The PDK used here is ASAP7 with modified .lib files: the timing, capacitance and power values were changed, while the .lef, .gds and wire RC files are unchanged. All results below are for the modified .lib, and differ from what the original PDK gives.

`config.mk`:
```
export PLATFORM = asap7
export DESIGN_NAME = cpu_sequencer
export DESIGN_NICKNAME = d
export VERILOG_FILES = /design/src/rtl/cpu_sequencer.sv
export SDC_FILE = /design/constraint.sdc
export NUM_CORES = 1
export LEC_CHECK = 0
export BUFFER_PORTS_ARGS = -buffer_cell BUFx2_ASAP7_75t_R
export CORE_MARGIN = 2.5
export CORE_UTILIZATION = 35
export CORNER = TC
export CTS_BUF_LIST = BUFx8_ASAP7_75t_R
export DETAILED_ROUTE_END_ITERATION = 12
export MAX_ROUTING_LAYER = M5
export SLEW_MARGIN = 20
export SYNTH_ARGS = -nofsm -noshare
export SYNTH_HDL_FRONTEND = slang
export SYNTH_SLANG_ARGS = --single-unit
export TC_NLDM_LIB_FILES = /design/modified/asap7sc7p5t_AO_RVT_TT_nldm_211120.lib /design/modified/asap7sc7p5t_INVBUF_RVT_TT_nldm_220122.lib /design/modified/asap7sc7p5t_OA_RVT_TT_nldm_211120.lib /design/modified/asap7sc7p5t_SIMPLE_RVT_TT_nldm_211120.lib /design/modified/asap7sc7p5t_SEQ_RVT_TT_nldm_220123.lib
```
`constraint.sdc`:
```
# times in ps, capacitances in fF
create_clock -name clk -period 1560 [get_ports clk]
set_input_delay 234 -clock clk [delete_from_list [all_inputs] [get_ports clk]]
set_output_delay 234 -clock clk [all_outputs]
set_load 5 [all_outputs]
```
`src/rtl/cpu_sequencer.sv`:
```
// -----------------------------------------------------------------------------
// cpu_sequencer
//   Multicycle fetch/execute controller for the Hack A/D/M register-memory
//   block. Every instruction takes three cycles: FETCH -> EXEC -> WRITE.
//   The sequencer latches the instruction from a combinational ROM, drives the
//   ALU control field and captures its result and flags. It then issues the
//   register-memory write enables for one cycle, evaluates the jump condition
//   and advances the program counter.
//
// Parameters
//   PC_WIDTH     program counter / ROM address width (at most 16)
//   RESET_PC     PC value loaded on reset
//
// Ports
//   clk          system clock, rising edge
//   rst          asynchronous active-high reset
//   run          1 = execute, 0 = park in FETCH once the current instr retires
//   rom_addr     instruction address (the current pc)
//   rom_data     instruction word, valid in the same cycle as rom_addr
//   alu_out      ALU result
//   alu_zr       ALU result is zero
//   alu_ng       ALU result is negative
//   reg_a_out    current A register, used as the jump target
//   alu_ctrl     {zx,nx,zy,ny,f,no} taken from ir[11:6]
//   alu_sel_m    ALU y operand select (0 = A, 1 = M), taken from ir[12]
//   data_in      write data to the register-memory block
//   reg_a_en     A register write enable
//   reg_d_en     D register write enable
//   reg_m_en     M (memory) write enable
//   state        FSM state: 0 FETCH, 1 EXEC, 2 WRITE
//   instr_count  retired-instruction counter, wraps at 16 bits
// -----------------------------------------------------------------------------
module cpu_sequencer #(
  parameter int PC_WIDTH = 15,
  parameter int RESET_PC = 0
) (
  input  logic                clk,
  input  logic                rst,
  input  logic                run,
  output logic [PC_WIDTH-1:0] rom_addr,
  input  logic [15:0]         rom_data,
  input  logic [15:0]         alu_out,
  input  logic                alu_zr,
  input  logic                alu_ng,
  input  logic [15:0]         reg_a_out,
  output logic [5:0]          alu_ctrl,
  output logic                alu_sel_m,
  output logic [15:0]         data_in,
  output logic                reg_a_en,
  output logic                reg_d_en,
  output logic                reg_m_en,
  output logic [1:0]          state,
  output logic [15:0]         instr_count
);

  typedef enum logic [1:0] {
    ST_FETCH = 2'd0,
    ST_EXEC  = 2'd1,
    ST_WRITE = 2'd2
  } state_t;

  state_t              r_state;
  state_t              w_state_nxt;

  logic [PC_WIDTH-1:0] r_pc;
  logic [15:0]         r_ir;
  logic [15:0]         r_result;
  logic                r_zr_q;
  logic                r_ng_q;
  logic [15:0]         r_instr_count;

  // One-cycle strobes produced by the FSM decode.
  logic                w_ir_load;
  logic                w_exec;
  logic                w_retire;

  // Instruction field decode.
  logic                w_is_c;
  logic [2:0]          w_dest;
  logic [2:0]          w_jump;
  logic                w_taken;
  logic [PC_WIDTH-1:0] w_pc_nxt;

  // ir[14:13] are don't-care bits of a C-instruction; upper bits of A beyond
  // the PC width can never be jump targets.
  logic                w_unused;

  // ---------------------------------------------------------------------------
  // Helper functions
  // ---------------------------------------------------------------------------

  // Jump test on the flags captured in EXEC. The three jump bits select
  // "negative", "zero" and "positive"; any combination ORs together.
  function automatic logic f_jump_taken(
    input logic       is_c,
    input logic [2:0] jbits,
    input logic       zr,
    input logic       ng
  );
    logic pos;
    pos = ~zr & ~ng;
    return is_c & ((jbits[2] & ng) | (jbits[1] & zr) | (jbits[0] & pos));
  endfunction

  // Sequential PC step; wraps naturally from all-ones to zero.
  function automatic logic [PC_WIDTH-1:0] f_pc_inc(
    input logic [PC_WIDTH-1:0] pc
  );
    return pc + PC_WIDTH'(1);
  endfunction

  // ---------------------------------------------------------------------------
  // Decode
  // ---------------------------------------------------------------------------
  assign w_is_c   = r_ir[15];
  assign w_dest   = r_ir[5:3];
  assign w_jump   = r_ir[2:0];
  assign w_taken  = f_jump_taken(w_is_c, w_jump, r_zr_q, r_ng_q);

  // reg_a_out is read before the register-memory block applies this cycle's
  // write, so a combined "jump + write A" instruction jumps to the old A.
  assign w_pc_nxt = w_taken ? reg_a_out[PC_WIDTH-1:0] : f_pc_inc(r_pc);

  assign w_unused = ^{r_ir[14:13], reg_a_out};

  // ---------------------------------------------------------------------------
  // FSM next-state and output decode
  // ---------------------------------------------------------------------------
  always_comb begin
    w_state_nxt = r_state;
    w_ir_load   = 1'b0;
    w_exec      = 1'b0;
    w_retire    = 1'b0;
    alu_ctrl    = 6'd0;
    alu_sel_m   = 1'b0;
    data_in     = 16'd0;
    reg_a_en    = 1'b0;
    reg_d_en    = 1'b0;
    reg_m_en    = 1'b0;

    unique case (r_state)
      ST_FETCH: begin
        // run is only looked at here, so dropping it mid-instruction still
        // lets that instruction retire.
        if (run) begin
          w_ir_load   = 1'b1;
          w_state_nxt = ST_EXEC;
        end
      end

      ST_EXEC: begin
        alu_ctrl    = r_ir[11:6];
        alu_sel_m   = r_ir[12];
        w_exec      = 1'b1;
        w_state_nxt = ST_WRITE;
      end

      ST_WRITE: begin
        alu_ctrl    = r_ir[11:6];
        alu_sel_m   = r_ir[12];
        data_in     = r_result;
        // Enables depend on state and ir only, so an asynchronous reset
        // that forces FETCH removes them at once.
        if (w_is_c) begin
          reg_a_en = w_dest[2];
          reg_d_en = w_dest[1];
          reg_m_en = w_dest[0];
        end else begin
          reg_a_en = 1'b1;
        end
        w_retire    = 1'b1;
        w_state_nxt = ST_FETCH;
      end

      default: begin
        w_state_nxt = ST_FETCH;
      end
    endcase
  end

  // ---------------------------------------------------------------------------
  // State register
  // ---------------------------------------------------------------------------
  always_ff @(posedge clk or posedge rst) begin
    if (rst) begin
      r_state <= ST_FETCH;
    end else begin
      r_state <= w_state_nxt;
    end
  end

  // ---------------------------------------------------------------------------
  // FETCH -> EXEC: instruction register
  // ---------------------------------------------------------------------------
  always_ff @(posedge clk or posedge rst) begin
    if (rst) begin
      r_ir <= 16'd0;
    end else if (w_ir_load) begin
      r_ir <= rom_data;
    end
  end

  // ---------------------------------------------------------------------------
  // EXEC -> WRITE: result and flags
  // ---------------------------------------------------------------------------
  always_ff @(posedge clk or posedge rst) begin
    if (rst) begin
      r_result <= 16'd0;
      r_zr_q   <= 1'b0;
      r_ng_q   <= 1'b0;
    end else if (w_exec) begin
      if (w_is_c) begin
        r_result <= alu_out;
        r_zr_q   <= alu_zr;
        r_ng_q   <= alu_ng;
      end else begin
        // A-instruction: the 15-bit constant is zero-extended and the
        // previous flags are left untouched (A-instructions never jump).
        r_result <= {1'b0, r_ir[14:0]};
      end
    end
  end

  // ---------------------------------------------------------------------------
  // WRITE -> FETCH: program counter and retire counter
  // ---------------------------------------------------------------------------
  always_ff @(posedge clk or posedge rst) begin
    if (rst) begin
      r_pc          <= PC_WIDTH'(RESET_PC);
      r_instr_count <= 16'd0;
    end else if (w_retire) begin
      r_pc          <= w_pc_nxt;
      r_instr_count <= r_instr_count + 16'd1;
    end
  end

  assign rom_addr    = r_pc;
  assign state       = r_state;
  assign instr_count = r_instr_count;

endmodule

```
`asap7_excerpts/config.mk`:
```
# Some lines of asap7/config.mk
# The design's config.mk overrides what is set with ?=.
export DONT_USE_CELLS          = *x1p*_ASAP7* *xp*_ASAP7*
export DONT_USE_CELLS          += SDF* ICG*
export PLACE_DENSITY ?= 0.60
export MIN_ROUTING_LAYER       ?= M2
export MIN_CLK_ROUTING_LAYER   ?= M4
export MAX_ROUTING_LAYER       ?= M7
```
`asap7_excerpts/tech.lef`:
```
# Some lines of asap7/lef/asap7_tech_1x_201209.lef
LAYER M2
  TYPE ROUTING ;
  DIRECTION HORIZONTAL ;
  WIDTH 0.018 ;
  PITCH 0.045 0.036 ;
END M2
LAYER M3
  TYPE ROUTING ;
  DIRECTION VERTICAL ;
  PITCH 0.036 ;
  WIDTH 0.018 ;
END M3
LAYER M4
  TYPE ROUTING ;
  DIRECTION HORIZONTAL ;
  PITCH 0.048 ;
  WIDTH 0.024 ;
END M4
LAYER M5
  TYPE ROUTING ;
  DIRECTION VERTICAL ;
  PITCH 0.048 ;
  WIDTH 0.024 ;
END M5
LAYER M6
  TYPE ROUTING ;
  DIRECTION HORIZONTAL ;
  PITCH 0.064 ;
  WIDTH 0.032 ;
END M6
LAYER M7
  TYPE ROUTING ;
  DIRECTION VERTICAL ;
  PITCH 0.064 ;
  WIDTH 0.032 ;
  TYPE ROUTING ;
  DIRECTION VERTICAL ;
END M7
# Some lines of asap7/lef/asap7sc7p5t_28_R_1x_220121a.lef
SITE asap7sc7p5t
  CLASS CORE ;
  SIZE 0.054 BY 0.270 ;
END asap7sc7p5t
```
`asap7_excerpts/setRC.tcl`:
```
# Some lines of asap7/setRC.tcl
# Resistance in kohm and capacitance in fF, per um of wire. Final timing uses extracted values instead.
set_layer_rc -layer M2 -resistance 4.62311E-02 -capacitance 1.84542E-01
set_layer_rc -layer M3 -resistance 3.63251E-02 -capacitance 1.53955E-01
set_layer_rc -layer M4 -resistance 2.03083E-02 -capacitance 1.89434E-01
set_layer_rc -layer M5 -resistance 1.93005E-02 -capacitance 1.71593E-01
set_layer_rc -layer M6 -resistance 1.18619E-02 -capacitance 1.76146E-01
set_layer_rc -layer M7 -resistance 1.25311E-02 -capacitance 1.47030E-01
set_wire_rc -signal -resistance 3.23151E-02 -capacitance 1.73323E-01
set_wire_rc -clock -resistance 5.13971E-02 -capacitance 1.44549E-01
```
`asap7_excerpts/modified/cells.lib`:
```
/* modified .lib: these are not the original PDK's values */
/* Excerpt of the modified library that the flow read. It holds, for a selection of cell families,
   the type with the most instances after synthesis (run 1). It also covers part of the worst setup
   path after layout (run 1). Some of that path's arcs have their delay table, with only the index
   points near the path's slews and loads. Further tables are examples, with their first few index
   points only. Units and nominal conditions, the same in each file, are given once. Everything else
   is left out. */
/* /design/modified/asap7sc7p5t_AO_RVT_TT_nldm_211120.lib (modified) */
library (asap7sc7p5t_AO_RVT_TT_nldm_211120) {
  delay_model : table_lookup;
  capacitive_load_unit (1,ff);
  leakage_power_unit : "1pW";
  time_unit : "1ps";
  voltage_unit : "1V";
  nom_voltage : 0.7;
  lu_table_template (delay_template_7x7_x1) {
    variable_1 : input_net_transition;
    variable_2 : total_output_net_capacitance;
  }
  cell (AO21x1_ASAP7_75t_R) {
    area : 0.08748;
    leakage_power () {
      value : 80.0798;
    }
    pin (Y) {
      direction : output;
      function : "(A1 * A2) + (B)";
      timing () {
        related_pin : "A1";
        timing_sense : positive_unate;
        timing_type : combinational;
        cell_rise (delay_template_7x7_x1) {
          index_1 ("5, 10, 20");
          index_2 ("0.72, 1.44");
          values ( \
            "22.5502, 26.9762", \
            "24.0486, 28.4725", \
            "26.8009, 31.2295" \
          );
        }
      }
    }
    pin (A1) {
      direction : input;
      capacitance : 0.767314;
      rise_capacitance : 0.767314;
      fall_capacitance : 0.755521;
    }
    pin (A2) {
      direction : input;
      capacitance : 0.786628;
      rise_capacitance : 0.786628;
      fall_capacitance : 0.786062;
    }
    pin (B) {
      direction : input;
      capacitance : 0.787617;
      rise_capacitance : 0.779024;
      fall_capacitance : 0.787617;
    }
  }
}
/* /design/modified/asap7sc7p5t_INVBUF_RVT_TT_nldm_220122.lib (modified) */
library (asap7sc7p5t_INVBUF_RVT_TT_nldm_211120) {
  lu_table_template (delay_template_7x7_x1) {
    variable_1 : input_net_transition;
    variable_2 : total_output_net_capacitance;
  }
  cell (BUFx2_ASAP7_75t_R) {
    area : 0.0729;
    leakage_power () {
      value : 135.062;
    }
    pin (Y) {
      direction : output;
      function : "A";
      timing () {
        related_pin : "A";
        timing_sense : positive_unate;
        timing_type : combinational;
        cell_fall (delay_template_7x7_x1) {
          index_1 ("40, 80");
          index_2 ("2.88, 5.76");
          values ( \
            "49.7982, 57.6715", \
            "63.3916, 71.6702" \
          );
        }
      }
    }
    pin (A) {
      direction : input;
      capacitance : 0.742648;
      rise_capacitance : 0.742648;
      fall_capacitance : 0.74258;
    }
  }
  cell (INVx1_ASAP7_75t_R) {
    area : 0.04374;
    leakage_power () {
      value : 41.4386;
    }
    pin (Y) {
      direction : output;
      function : "!A";
      timing () {
        related_pin : "A";
        timing_sense : negative_unate;
        timing_type : combinational;
        cell_fall (delay_template_7x7_x1) {
          index_1 ("80, 160, 320");
          index_2 ("5.76, 11.52, 23.04");
          values ( \
            "69.7709, 100.694, 155.634", \
            "94.3179, 136.351, 199.047", \
            "126.286, 184.523, 269.993" \
          );
        }
      }
    }
    pin (A) {
      direction : input;
      capacitance : 0.762511;
      rise_capacitance : 0.762511;
      fall_capacitance : 0.762166;
    }
  }
}
/* /design/modified/asap7sc7p5t_OA_RVT_TT_nldm_211120.lib (modified) */
library (asap7sc7p5t_OA_RVT_TT_nldm_211120) {
  lu_table_template (delay_template_7x7_x1) {
    variable_1 : input_net_transition;
    variable_2 : total_output_net_capacitance;
  }
  power_lut_template (power_template_7x7_x1) {
    variable_1 : input_transition_time;
    variable_2 : total_output_net_capacitance;
  }
  cell (OA21x2_ASAP7_75t_R) {
    area : 0.10206;
    leakage_power () {
      value : 158.262;
    }
    pin (Y) {
      direction : output;
      function : "(A1 * B) + (A2 * B)";
      timing () {
        related_pin : "A1";
        timing_sense : positive_unate;
        timing_type : combinational;
        cell_rise (delay_template_7x7_x1) {
          index_1 ("5, 10");
          index_2 ("1.44, 2.88");
          values ( \
            "25.6626, 30.1495", \
            "27.513, 31.9968" \
          );
        }
      }
      internal_power () {
        related_pin : "B";
        when : "(!A1 * A2)";
        rise_power (power_template_7x7_x1) {
          index_1 ("5, 10");
          index_2 ("1.44, 2.88, 5.76");
          values ( \
            "0.13044, 0.136744, 0.143139", \
            "0.127659, 0.133773, 0.140332" \
          );
        }
      }
    }
    pin (A1) {
      direction : input;
      capacitance : 0.654527;
      rise_capacitance : 0.645631;
      fall_capacitance : 0.654527;
    }
    pin (A2) {
      direction : input;
      capacitance : 0.690171;
      rise_capacitance : 0.68903;
      fall_capacitance : 0.690171;
    }
    pin (B) {
      direction : input;
      capacitance : 0.675732;
      rise_capacitance : 0.675732;
      fall_capacitance : 0.666831;
    }
  }
}
/* /design/modified/asap7sc7p5t_SIMPLE_RVT_TT_nldm_211120.lib (modified) */
library (asap7sc7p5t_SIMPLE_RVT_TT_nldm_211120) {
  lu_table_template (delay_template_7x7_x1) {
    variable_1 : input_net_transition;
    variable_2 : total_output_net_capacitance;
  }
  power_lut_template (power_template_7x7_x1) {
    variable_1 : input_transition_time;
    variable_2 : total_output_net_capacitance;
  }
  cell (AND2x2_ASAP7_75t_R) {
    area : 0.08748;
    pin (Y) {
      direction : output;
      function : "(A * B)";
      timing () {
        related_pin : "A";
        timing_sense : positive_unate;
        timing_type : combinational;
        cell_rise (delay_template_7x7_x1) {
          index_1 ("40, 80, 160");
          index_2 ("5.76, 11.52, 23.04");
          values ( \
            "57.0706, 75.2125, 110.566", \
            "65.8703, 84.1196, 119.638", \
            "77.5713, 95.9492, 131.485" \
          );
        }
      }
    }
    pin (A) {
      direction : input;
      capacitance : 0.541325;
      rise_capacitance : 0.541325;
      fall_capacitance : 0.526515;
    }
    pin (B) {
      direction : input;
      capacitance : 0.589481;
      rise_capacitance : 0.589148;
      fall_capacitance : 0.589481;
    }
  }
  cell (AND3x1_ASAP7_75t_R) {
    area : 0.08748;
    leakage_power () {
      value : 79.6004;
    }
    pin (Y) {
      direction : output;
      function : "(A * B * C)";
    }
    pin (A) {
      direction : input;
      capacitance : 0.660526;
      rise_capacitance : 0.659794;
      fall_capacitance : 0.660526;
    }
    pin (B) {
      direction : input;
      capacitance : 0.619377;
      rise_capacitance : 0.619377;
      fall_capacitance : 0.606033;
    }
    pin (C) {
      direction : input;
      capacitance : 0.618565;
      rise_capacitance : 0.618565;
      fall_capacitance : 0.60399;
    }
  }
  cell (NAND2x1_ASAP7_75t_R) {
    area : 0.08748;
    leakage_power () {
      value : 64.7772;
    }
    pin (Y) {
      direction : output;
      function : "(!A) + (!B)";
      timing () {
        related_pin : "A";
        timing_sense : negative_unate;
        timing_type : combinational;
        cell_rise (delay_template_7x7_x1) {
          index_1 ("80, 160");
          index_2 ("1.44, 2.88");
          values ( \
            "67.2557, 84.8276", \
            "92.9349, 116.898" \
          );
        }
      }
      internal_power () {
        related_pin : "B";
        rise_power (power_template_7x7_x1) {
          index_1 ("5, 10");
          index_2 ("0.72, 1.44");
          values ( \
            "0.191956, 0.199592", \
            "0.184404, 0.190387" \
          );
        }
      }
    }
    pin (A) {
      direction : input;
      capacitance : 1.18822;
      rise_capacitance : 1.18822;
      fall_capacitance : 1.14477;
    }
    pin (B) {
      direction : input;
      capacitance : 1.1884;
      rise_capacitance : 1.18661;
      fall_capacitance : 1.1884;
    }
  }
  cell (NOR2x1_ASAP7_75t_R) {
    area : 0.08748;
    leakage_power () {
      value : 54.1614;
    }
    pin (Y) {
      direction : output;
      function : "(!A * !B)";
      timing () {
        related_pin : "B";
        timing_sense : negative_unate;
        timing_type : combinational;
        cell_fall (delay_template_7x7_x1) {
          index_1 ("40, 80, 160");
          index_2 ("0.72, 1.44");
          values ( \
            "26.2787, 33.668", \
            "34.724, 44.6521", \
            "46.3973, 59.9444" \
          );
        }
      }
    }
    pin (A) {
      direction : input;
      capacitance : 1.38188;
      rise_capacitance : 1.32997;
      fall_capacitance : 1.38188;
    }
    pin (B) {
      direction : input;
      capacitance : 1.40371;
      rise_capacitance : 1.40371;
      fall_capacitance : 1.4003;
    }
  }
  cell (OR3x1_ASAP7_75t_R) {
    area : 0.08748;
    leakage_power () {
      value : 80.0171;
    }
    pin (Y) {
      direction : output;
      function : "(A) + (B) + (C)";
      timing () {
        related_pin : "A";
        timing_sense : positive_unate;
        timing_type : combinational;
        cell_rise (delay_template_7x7_x1) {
          index_1 ("5, 10");
          index_2 ("0.72, 1.44, 2.88");
          values ( \
            "20.3562, 25.0384, 33.9365", \
            "22.92, 27.5934, 36.5055" \
          );
        }
      }
    }
    pin (A) {
      direction : input;
      capacitance : 0.875433;
      rise_capacitance : 0.875433;
      fall_capacitance : 0.87233;
    }
    pin (B) {
      direction : input;
      capacitance : 0.818532;
      rise_capacitance : 0.80178;
      fall_capacitance : 0.818532;
    }
    pin (C) {
      direction : input;
      capacitance : 0.818955;
      rise_capacitance : 0.80064;
      fall_capacitance : 0.818955;
    }
  }
  cell (TIEHIx1_ASAP7_75t_R) {
    area : 0.04374;
    leakage_power () {
      value : 0.859296;
    }
    pin (H) {
      direction : output;
      function : "1";
    }
  }
  cell (XNOR2x2_ASAP7_75t_R) {
    area : 0.16038;
    leakage_power () {
      value : 309.863;
    }
    pin (Y) {
      direction : output;
      function : "(A * B) + (!A * !B)";
      timing () {
        related_pin : "A";
        timing_sense : positive_unate;
        timing_type : combinational;
        when : "B";
        cell_rise (delay_template_7x7_x1) {
          index_1 ("5, 10");
          index_2 ("1.44, 2.88, 5.76");
          values ( \
            "29.0473, 33.9495, 42.368", \
            "30.5789, 35.4804, 43.9006" \
          );
        }
      }
    }
    pin (A) {
      direction : input;
      capacitance : 1.26445;
      rise_capacitance : 1.25891;
      fall_capacitance : 1.26445;
    }
    pin (B) {
      direction : input;
      capacitance : 1.22245;
      rise_capacitance : 1.22245;
      fall_capacitance : 1.0865;
    }
  }
}
/* /design/modified/asap7sc7p5t_SEQ_RVT_TT_nldm_220123.lib (modified) */
library (asap7sc7p5t_SEQ_RVT_TT_nldm_220123) {
  lu_table_template (delay_template_7x7) {
    variable_1 : input_net_transition;
    variable_2 : total_output_net_capacitance;
  }
  power_lut_template (passive_power_template_7x1) {
    variable_1 : input_transition_time;
  }
  cell (DFFASRHQNx1_ASAP7_75t_R) {
    area : 0.37908;
    leakage_power () {
      value : 357.808;
    }
    pin (QN) {
      direction : output;
      function : "IQN";
      timing () {
        related_pin : "CLK";
        timing_sense : non_unate;
        timing_type : rising_edge;
        cell_rise (delay_template_7x7) {
          index_1 ("20, 40");
          index_2 ("2.88, 5.76");
          values ( \
            "115.655, 138.925", \
            "124.852, 148.129" \
          );
        }
      }
    }
    pin (CLK) {
      direction : input;
      capacitance : 0.472157;
      rise_capacitance : 0.472157;
      fall_capacitance : 0.470318;
      internal_power () {
        when : "(!D * !RESETN * !SETN * !QN)";
        rise_power (passive_power_template_7x1) {
          index_1 ("5, 10, 20");
          values ( \
            "0.234972, 0.232415, 0.228121" \
          );
        }
      }
    }
    pin (D) {
      direction : input;
      capacitance : 0.572913;
      rise_capacitance : 0.572913;
      fall_capacitance : 0.56993;
    }
    pin (RESETN) {
      direction : input;
      capacitance : 0.754586;
      rise_capacitance : 0.754586;
      fall_capacitance : 0.75207;
    }
    pin (SETN) {
      direction : input;
      capacitance : 1.10104;
      rise_capacitance : 1.09878;
      fall_capacitance : 1.10104;
    }
    ff (IQN,IQNN) {
      clear : "!SETN";
      clocked_on : "CLK";
      next_state : "!D";
      preset : "!RESETN";
    }
  }
}
```
(results with the modified .lib)
* After elaboration in Yosys (flattened, before gate mapping) *
Cells that the tools add are included.
Widths: inputs -> output; s select.

storage, ports and cells
  bits in registers = 67
  input port bits = 53
  output and inout bits = 59

cells by class
  add/subtract/negate cells = 2
  equal/unequal tests = 3
  mux-type cells = 17
  bitwise operators = 9
  reduce and logical (&&, ||, !) cells = 3

operators with widths
  kind                   number
  $mux 16                2
  $add 16x1->16 const B  1
  $add 15x1->15 const B  1
  $mux 15                1
  $mux 1                 11
  $mux 6                 1
  $and 1x1->1            5
  $pmux 2 s2             1
  $eq 2x1->1 const B     1
  $eq 2x2->1 const B     1
  $logic_not 2->1        1
  $mux 2                 1
  $ne 2x2->1 const B     1
  $not 1->1              2
  $or 1x1->1             2
  $reduce_and 2->1       1
  $reduce_or 2->1        1

* Depth between registers and ports, before layout *
Gate-level depths: netlist (run 1).

  depth after elaboration = 6
  mapped depth = 6
  depth with buffers taken out = 5

* Worst setup path before layout (run 1) *
Ideal clock, no wire load.

  path type = register -> output
  start = register r_state[1], in the netlist state[1]
  end = output data_in[10]
  arrival = 484.1 ps
  setup slack = 841.9 ps
  stages on the path, launching flop included = 6
  path through = DFFASRHQNx1 INVx1 NAND2x1 BUFx2 BUFx2 NOR2x1

on the way
  word-level cells in the longest chain between the ends = 2

RTL lines
  item                      RTL line  RTL
  start: declaration        62        state_t r_state;
  start signal: assignment  188       r_state <= w_state_nxt;
  $eq 2x2->1                141       unique case (r_state)
  $mux 16                   141
  end: declaration          48        output logic [15:0] data_in,

No other way between the ends.

* Final worst setup path (run 1) *
  start = register r_state[1], in the netlist state[1]
  end = output alu_ctrl[0]

on the way
  word-level cells in the longest chain between the ends = 3

RTL lines
  item                                             RTL line  RTL
  $eq 2x2->1 / $eq 2x1->1 (equally long branches)  141
  $reduce_or 2->1 (no source line) (*)             -
  $mux 6 (*)                                       141
  end: declaration                                 46        output logic [5:0] alu_ctrl,

Every way passes the cells marked *; elsewhere a longest branch is shown, timed or not.

* Use of the excerpt's cells after synthesis (run 1) *
cells by type
  library cell                   number  total area (sq um)
  DFFASRHQNx1                    67      25.398
  OA21x2                         52      5.307
  NAND2x1                        49      4.287
  INVx1                          44      1.925
  NOR2x1                         28      2.449
  OR3x1                          24      2.100
  BUFx2                          18      1.312
  XNOR2x2                        15      2.406
  AO21x1                         15      1.312
  AND3x1                         6       0.525
  AND2x2                         4       0.350
  TIEHIx1                        1       0.044
  types not in the excerpt (15)  54      6.138
  all cells                      377     53.552

* Cell delays on the worst setup path of the routed design (run 1) *
With extracted wires. A load is pins plus wire; the timer also models wire resistance, so a delay can differ from the table's value at that load.

launch
  path type = register -> output
  launch clock arrival = 87.1 ps

arc by arc
  library cell  pins       edge in and out  wire delay to the input (ps)  slew at the input (ps)  fanout  load (fF)  arc delay (ps)
  DFFASRHQNx1   CLK -> QN  rise -> rise     0.0                           22.4                    5       5.26       135.7
  INVx1         A -> Y     rise -> fall     0.5                           100.5                   14      12.84      115.2
  NAND2x1       A -> Y     fall -> rise     0.4                           157.5                   2       1.94       100.3
  BUFx3         A -> Y     rise -> rise     0.2                           105.0                   14      20.61      90.6
  AND2x2        A -> Y     rise -> rise     3.7                           104.7                   7       10.34      83.5
  NOR2x1        B -> Y     rise -> fall     0.8                           83.3                    1       0.91       37.8
  BUFx2         A -> Y     fall -> fall     0.1                           46.1                    1       5.28       58.0

at the end point
  arrival = 714.5 ps
  required time = 1,326.0 ps
  setup slack = 611.5 ps

(results with the modified .lib)
==> impl_summary.txt, run 1 <==
----------------------------------------------------
[Setup path]
  Worst endpoint required time ... between 1000 and 1500 ps
  Count of cell instances traversed by the critical path ... 6
  Startpoint types ... flop
  Critical path origin ... state[1]
  Cells along the critical path ... INVx1, NAND2x1, BUFx3, AND2x2, NOR2x1, BUFx2
  Worst-case register-to-register setup slack ... ~850 ps
  Peak fanout along the critical path ... 14
  Largest stage delay on the critical path ... 136 ps
  Buf/Inv on CP ... 3
  Critical R2R Launch ... r_ir[15]
  Top cell family by delay on the critical path ... buffers and inverters
  Cell with the largest stage delay on the worst path ... DFFASRHQNx1_ASAP7_75t_R
  FF-to-FF path depth ... 6
  Worst endpoint data arrival time ... 715 ps
  Crit Path Category ... reg -> out
  R2r endpoint ... rom_addr[5]
  Setup crit end kind ... output port

[Route]
  DRC violation total after the first TritonRoute iteration ... 73
  Vias after detailed routing ... roughly 4.0k
  Pre-antenna DRT Iters ... 4
  Sum of routed wire length over all layers ... between 1000 and 1500 um
  Detail-routed net length per standard cell ... between 2 and 2.5 um
  Remaining antenna violation count ... 0
  Post-detailed-route DRC marker count ... 0
  Post-detailed-route via-to-cell ratio ... 6.212

[Die]
  Number of top-level pins ... 112
  Area of the placeable core ... about 150 um^2
  Die Span X ... approximately 17 um
  Initial core utilization ... 0.3580
  Row count ... 45
  Die H ... roughly 17 um
  Die Footprint ... about 300 um^2

[Global routing]
  Overall Global Routing Usage ... 0.07210
  Sum of overflow across all layers after global routing ... 0
  Maximum number of pins on one net before global-route repair ... 36
  Global-route wire length before repair ... roughly 2100 um
  Vias in the first global route ... between 3k and 4k

[Clock network]
  Number of clock sinks ... 67
  Clk Latency, worst-skew pair ... 88 ps
  Total CTS buffers ... 9
  Count of buffers added by post-CTS timing repair for setup ... 0
  H-tree level count ... 3
  Worst-case clock buffer depth ... 2
  Count of hold-fix buffers inserted at cts ... 0
  Post-CTS sizing ... 0
  Clock transition at the registers of the reported paths ... 22 ps
  Root buffer selected by CTS ... BUFx8_ASAP7_75t_R
  TritonCTS clock tree ... built

[Layout]
  Ratio of cells with drive above 1 in the final layout ... 0.3968
  Fillers ... a little over 800
  NumNets Final ... approximately 610
  Area added between synthesis and finish ... 28.07%
  Post-layout util ... 0.4585
  Antenna fix cells ... 0

[Placed design]
  DP Wirelength ... 1073 um
  IO buf count ... 110
  RD Place Congestion ... roughly 0.60

[Synthesis]
  Synthesized area divided by synthesized cell count ... between 0.1 and 0.15 um^2
  Number of synthesis warnings ... 1
  Leading register cell type out of synthesis ... DFFASRHQNx1_ASAP7_75t_R
  Part of the Yosys area used for sequential elements ... 0.4743
  Post-synthesis instance area ... 53.55 um^2
  Post-Synthesis Cells ... approximately 380
  Proportion of synthesized flip-flops having asynchronous set or reset ... 1.000
  Number of synthesized register bits ... 67
  Synth unique cells ... 27

[Timing]
  Final Max Tran Viols ... 0
  Fmax ... 1054 MHz
  Slew Limit Headroom ... 0.3992
  Number of endpoints failing setup at the final stage ... 0
  Min cycle time layout ... approximately 950 ps
  Fraction of the cycle the final worst path needs ... 0.6080
  Final clock skew ... approximately 4.8 ps
  Final hold violation count ... 0
  Setup repair after global routing missed its margin ... false
  Aggregate negative setup slack ... 0 ps
  Measured slew at the worst slew-check pin ... just under 200 ps

[Outcome]
  Result of the run ... finished, final reports clean

[Min path]
  Class of the most critical hold timing path ... reg -> reg
  Cells on Worst Hold Path ... 1
  Destination of the worst hold path ... rom_addr[11]
  Startpoint of the worst hold path ... rom_addr[11]

[Run]
  Max-cap viol count ... 0

[Pwr]
  Power density over the cells ... roughly 3300 mW/mm^2
  Sequential group share of total power ... 0.370
  Sw Share ... 0.4713
  Switching component of the power ... 0.1060 mW
  Combinational power share ... 0.449
  Share of power burned in the clock network ... 0.181
  Int Power ... around 0.12 mW
  Worst ir drop on vdd ... 0.8609 mV
  Lkg Pwr ... between 40 and 50 nW

----------------------------------------------------
state kept, by name, summed over array words and instances, names as in the netlist:
| register | count |
|---|---|
| r_ir | 16 |
| r_result | 16 |
| rom_addr | 15 |
| instr_count | 16 |
| r_zr_q | 1 |
| state | 2 |
| r_ng_q | 1 |
through the flow:
stage | area (um^2) | total power, mW | worst slack [ps] | hold slack [ps] | cells
after floorplan | 56.44 | 0.1622 | 841.9 | 102.5 | 443
after global placement | 66.24 | 0.1853 | 716.0 | 106.7 | 630
after detailed placement | 66.62 | 0.1860 | 708.3 | 108.5 | 632
after CTS | 68.58 | 0.2269 | 605.6 | 107.6 | 647
after global routing | 68.58 | 0.2340 | 572.3 | 111.4 | 647
final | 68.58 | 0.2249 | 611.5 | 106.2 | 647
logic make-up after synthesis:
group,after synthesis,share of synthesized area
flip-flops,67,0.4743
AO/OA/AOI/OAI,98,0.1949
buffers and inverters,65,0.06480
XOR/XNOR,16,0.04819
AND/OR/NAND/NOR,130,0.2170
other,1,0.0008168
worst max path at each step:
stage | endpoint | slack, ps
3_5_place_dp | alu_sel_m | 708
2_1_floorplan | data_in[10] | 842
5_1_grt | alu_ctrl[1] | 572
6_report | alu_ctrl[0] | 611
3_3_place_gp | alu_ctrl[4] | 716
4_1_cts | alu_sel_m | 606
routing by layer:
metal,routed length (um),track usage,share of wire
M7,0,-,0
M6,0,-,0
M5,116,0.03295,0.085
M4,147,0.02748,0.11
M3,617,0.09856,0.45
M2,491,0.1150,0.36
worst register-to-register path, stage delays in order (launching register included):
cell,delay (ps)
DFFASRHQNx1_ASAP7_75t_R,181
BUFx3_ASAP7_75t_R,124
INVx1_ASAP7_75t_R,112
NAND2x1_ASAP7_75t_R,76
BUFx3_ASAP7_75t_R,82
AND4x1_ASAP7_75t_R,69
AO221x1_ASAP7_75t_R,33
power groups by stage:
stage	Combinational, mW	Clock (mW)	Sequential (mW)
2_1_floorplan	0.0808	0	0.0814
3_3_place_gp	0.101	0	0.0843
3_5_place_dp	0.102	0	0.0842
4_1_cts	0.102	0.0417	0.0832
5_1_grt	0.106	0.0434	0.0845
6_report	0.101	0.0408	0.0832
cell usage after synthesis, types with 2 or more instances:
library cell,number,area share
INVx1_ASAP7_75t_R,44,0.036
AOI21x1_ASAP7_75t_R,3,0.0065
AND4x1_ASAP7_75t_R,2,0.0038
OAI21x1_ASAP7_75t_R,5,0.011
OR2x2_ASAP7_75t_R,6,0.0098
AO32x1_ASAP7_75t_R,9,0.020
OR3x1_ASAP7_75t_R,24,0.039
AO21x1_ASAP7_75t_R,15,0.025
BUFx3_ASAP7_75t_R,2,0.0033
NAND2x1_ASAP7_75t_R,49,0.080
AND2x2_ASAP7_75t_R,4,0.0065
OA21x2_ASAP7_75t_R,52,0.099
DFFASRHQNx1_ASAP7_75t_R,67,0.47
BUFx2_ASAP7_75t_R,18,0.025
OR4x1_ASAP7_75t_R,7,0.013
NOR2x1_ASAP7_75t_R,28,0.046
AND3x1_ASAP7_75t_R,6,0.0098
AO221x1_ASAP7_75t_R,3,0.0082
OA211x2_ASAP7_75t_R,8,0.017
OR5x1_ASAP7_75t_R,4,0.0087
XNOR2x2_ASAP7_75t_R,15,0.045
cell usage in the layout, fill, tap and decap left out, drive strengths merged, types with 5 or more instances in the layout:
cell / instances
TIEHI: 67
XNOR2: 16
OA211: 8
OAI21: 5
OR3: 24
BUF: 128
NOR2: 28
OR4: 7
AND3: 6
DFFASRHQN: 67
NAND2: 49
AO21: 15
INV: 51
OA21: 52
OR2: 6
AO32: 9
cell type report:
class / instances / area, um^2 / area share
multi-input cells: 244 / 24.64 / 0.3593
well taps: 90 / 2.624 / 0.03827
clock inverters: 6 / 0.3937 / 0.005740
inverters: 45 / 2.012 / 0.02934
clock buffers: 9 / 1.575 / 0.02296
flip-flops and latches: 67 / 25.40 / 0.3703
repair buffers: 119 / 9.010 / 0.1314
tie cells: 67 / 2.931 / 0.04273
(Power assumes the default switching activity.)
==> run 2: changes to the inputs <==
==> constraint.sdc (replaced) <==
# times in ps, capacitances in fF
create_clock -name clk -period 865 [get_ports clk]
set_input_delay 129.75 -clock clk [delete_from_list [all_inputs] [get_ports clk]]
set_output_delay 129.75 -clock clk [all_outputs]
set_load 5 [all_outputs]
(results with the modified .lib)
==> run 2 against run 1 <==
  * Register-to-register slack got worse by 640 ps
  * Critical path depth down 2
  * Clock power up 79%
  * Critical path type unchanged
  * Largest power group unchanged
  * Highest routed layer unchanged
  * Largest cell class unchanged
  * Via count increased by 1.0%
  * Total power rose by 81%
==> impl_summary.txt, run 2 (synthesis gave the netlist of run 1 again) <==
----------------------------------------------------
[Clock network]
  H-tree level count ... 3 (unchanged)
  Clk Latency, worst-skew pair ... 89 ps (about the same)
  Clock transition at the registers of the reported paths ... 23 ps (about the same)
  TritonCTS clock tree ... built
  Worst-case clock buffer depth ... 2 (unchanged)
  Count of buffers added by post-CTS timing repair for setup ... 0 (unchanged)
  Post-CTS sizing ... 0 (unchanged)
  Root buffer selected by CTS ... BUFx8_ASAP7_75t_R
  Total CTS buffers ... 9 (unchanged)
  Number of clock sinks ... 67 (unchanged)
  Count of hold-fix buffers inserted at cts ... 0 (unchanged)

[Timing]
  Setup repair after global routing missed its margin ... false
  Slew Limit Headroom ... 0.3675 (-0.03169)
  Fraction of the cycle the final worst path needs ... 0.8676
  Min cycle time layout ... 750.5 ps
  Measured slew at the worst slew-check pin ... 202.4 ps (+10.14 ps)
  Number of endpoints failing setup at the final stage ... 0 (unchanged)
  Fmax ... approximately 1300 MHz
  Final Max Tran Viols ... 0 (unchanged)
  Final clock skew ... 5.050 ps (+0.2153 ps)
  Aggregate negative setup slack ... 0 ps (unchanged)
  Final hold violation count ... 0 (unchanged)

[Route]
  Pre-antenna DRT Iters ... 4 (unchanged)
  Post-detailed-route DRC marker count ... 0 (unchanged)
  DRC violation total after the first TritonRoute iteration ... 74 (+1.4%)
  Post-detailed-route via-to-cell ratio ... 6.257 (+0.73%)
  M4 Routed Length ... 137 um (-6.8%)
  M2 wire length ... 510 um (+3.9%)
  Sum of routed wire length over all layers ... 1400 um (+2.0%)
  Detail-routed net length per standard cell ... 2.157 um (+1.7%)
  Vias after detailed routing ... 4,061 (+1.0%)
  Routed M3 length ... 623 um (+0.97%)
  Remaining antenna violation count ... 0 (unchanged)

[Layout]
  Area taken by multi-input logic gates ... 24.64 um^2 (unchanged)
  Ratio of cells with drive above 1 in the final layout ... 0.3971 (about the same)
  NumNets Final ... 607 (+0.17%)
  Area added between synthesis and finish ... 28.32%
  Leading cell type in the layout, fill and taps excluded ... BUFx2_ASAP7_75t_R
  Fillers ... 824 (+1.7%)
  Commonest cells after routing, fill and taps aside ... BUFx2_ASAP7_75t_R, DFFASRHQNx1_ASAP7_75t_R, TIEHIx1_ASAP7_75t_R, OA21x2_ASAP7_75t_R, NAND2x1_ASAP7_75t_R
  Seq. cell area ... 25.40 um^2 (unchanged)
  Antenna fix cells ... 0 (unchanged)

[Die]
  Initial core utilization ... 0.3580 (unchanged)
  Number of top-level pins ... 112 (unchanged)
  Die Span X ... 17.37 um (unchanged)
  Die Footprint ... 301.7 um^2 (unchanged)
  Die H ... 17.37 um (unchanged)
  Row count ... 45 (unchanged)
  Area of the placeable core ... 149.6 um^2 (unchanged)

[Pwr]
  Switching component of the power ... 0.1915 mW (+81%)
  Combinational power share ... 0.454 (+0.005)
  Pwr Total ... 0.4061 mW (+81%)
  Worst ir drop on vdd ... 1.215 mV (+41%)
  Share of power burned in the clock network ... 0.180 (about the same)
  Power density over the cells ... 5910 mW/mm^2 (+80%)
  Lkg Pwr ... 48.10 nW (+0.34%)
  Sw Share ... 0.4716 (about the same)
  Int Power ... 0.2145 mW (+81%)
  Sequential group share of total power ... 0.366 (-0.004)

[Setup path]
  R2r endpoint ... instr_count[15]
  Worst endpoint data arrival time ... 621 ps (-94 ps)
  Startpoint types ... flop
  Setup crit end kind ... output port
  FF-to-FF path depth ... 5 (-1)
  Crit Path Category ... reg -> out
  Worst-case register-to-register setup slack ... 211 ps (-644 ps)
  Peak fanout along the critical path ... 28 (+14)
  Critical R2R Launch ... state[0]
  Worst endpoint required time ... 735 ps (-591 ps)

[Global routing]
  Vias in the first global route ... 3,759 (+0.78%)
  Global-route wire length before repair ... 2106 um (+1.1%)
  Maximum number of pins on one net before global-route repair ... 41 (+14%)
  Sum of overflow across all layers after global routing ... 0 (unchanged)
  Overall Global Routing Usage ... 0.07298 (+0.0008735)

[Placed design]
  RD Place Congestion ... 0.5962 (+0.17%)
  DP Wirelength ... 1090 um (+1.6%)
  IO buf count ... 110 (unchanged)

[Run]
  Max-cap viol count ... 0 (unchanged)

[Min path]
  Class of the most critical hold timing path ... in -> async

[Outcome]
  Result of the run ... finished, final reports clean

----------------------------------------------------
## run 2: area by class of cell
cell class / instances / share of cell area
clock inverter: 7 / 0.005941
timing repair buffer: 120 / 0.1328
clock buffer: 9 / 0.02292
tie: 67 / 0.04265
multi-input combinational: 244 / 0.3586
tap: 90 / 0.03819
inverter: 45 / 0.02928
sequential: 67 / 0.3696
## run 2: worst max-delay path: stages (launching register included)
cell	delay, ps
DFFASRHQNx1_ASAP7_75t_R	179
NAND2x1_ASAP7_75t_R	102
BUFx3_ASAP7_75t_R	116
NOR2x1_ASAP7_75t_R	60
BUFx2_ASAP7_75t_R	66
## run 2: metal layers
layer | track usage | share of wire | vias to the layer above
M1 | - | - | 1548
M2 | 0.1160 | 0.36 | 2185
M3 | 0.1006 | 0.45 | 235
M4 | 0.02553 | 0.098 | 93
M5 | 0.03508 | 0.092 | 0
M6 | - | 0 | 0
M7 | - | 0 | -
## run 2: through the flow
| step | utilization | cells | hold slack (ps) | instance area, um^2 | worst slack [ps] |
|---|---|---|---|---|---|
| 3_3_place_gp | 0.4434 | 631 | 107.0 | 66.32 | 210.7 |
| 6_report | 0.4594 | 649 | 40.08 | 68.72 | 114.5 |
| 2_1_floorplan | - | 443 | 102.5 | 56.44 | 251.1 |
| 4_1_cts | 0.4594 | 649 | 38.82 | 68.72 | 119.4 |
| 3_5_place_dp | 0.4461 | 633 | 108.2 | 66.73 | 212.7 |
| 5_1_grt | 0.4594 | 649 | 39.52 | 68.72 | 96.56 |
## run 2: worst max-delay path by stage
stage	slack [ps]	start	to	depth (start not counted)
after floorplan	251	state[1]	data_in[10]	5
after global placement	211	state[0]	instr_count[15]	5
after detailed placement	213	state[0]	instr_count[15]	5
after CTS	119	state[0]	data_in[1]	4
after global routing	97	state[0]	data_in[1]	4
final	115	state[0]	data_in[0]	4
## run 2: power groups by stage
stage	Sequential, mW	Combinational, mW	Clock (mW)
floorplan	0.147	0.146	0
global placement	0.151	0.184	0
detailed placement	0.151	0.186	0
CTS	0.149	0.186	0.0744
global route	0.151	0.194	0.0777
finish	0.149	0.184	0.0730
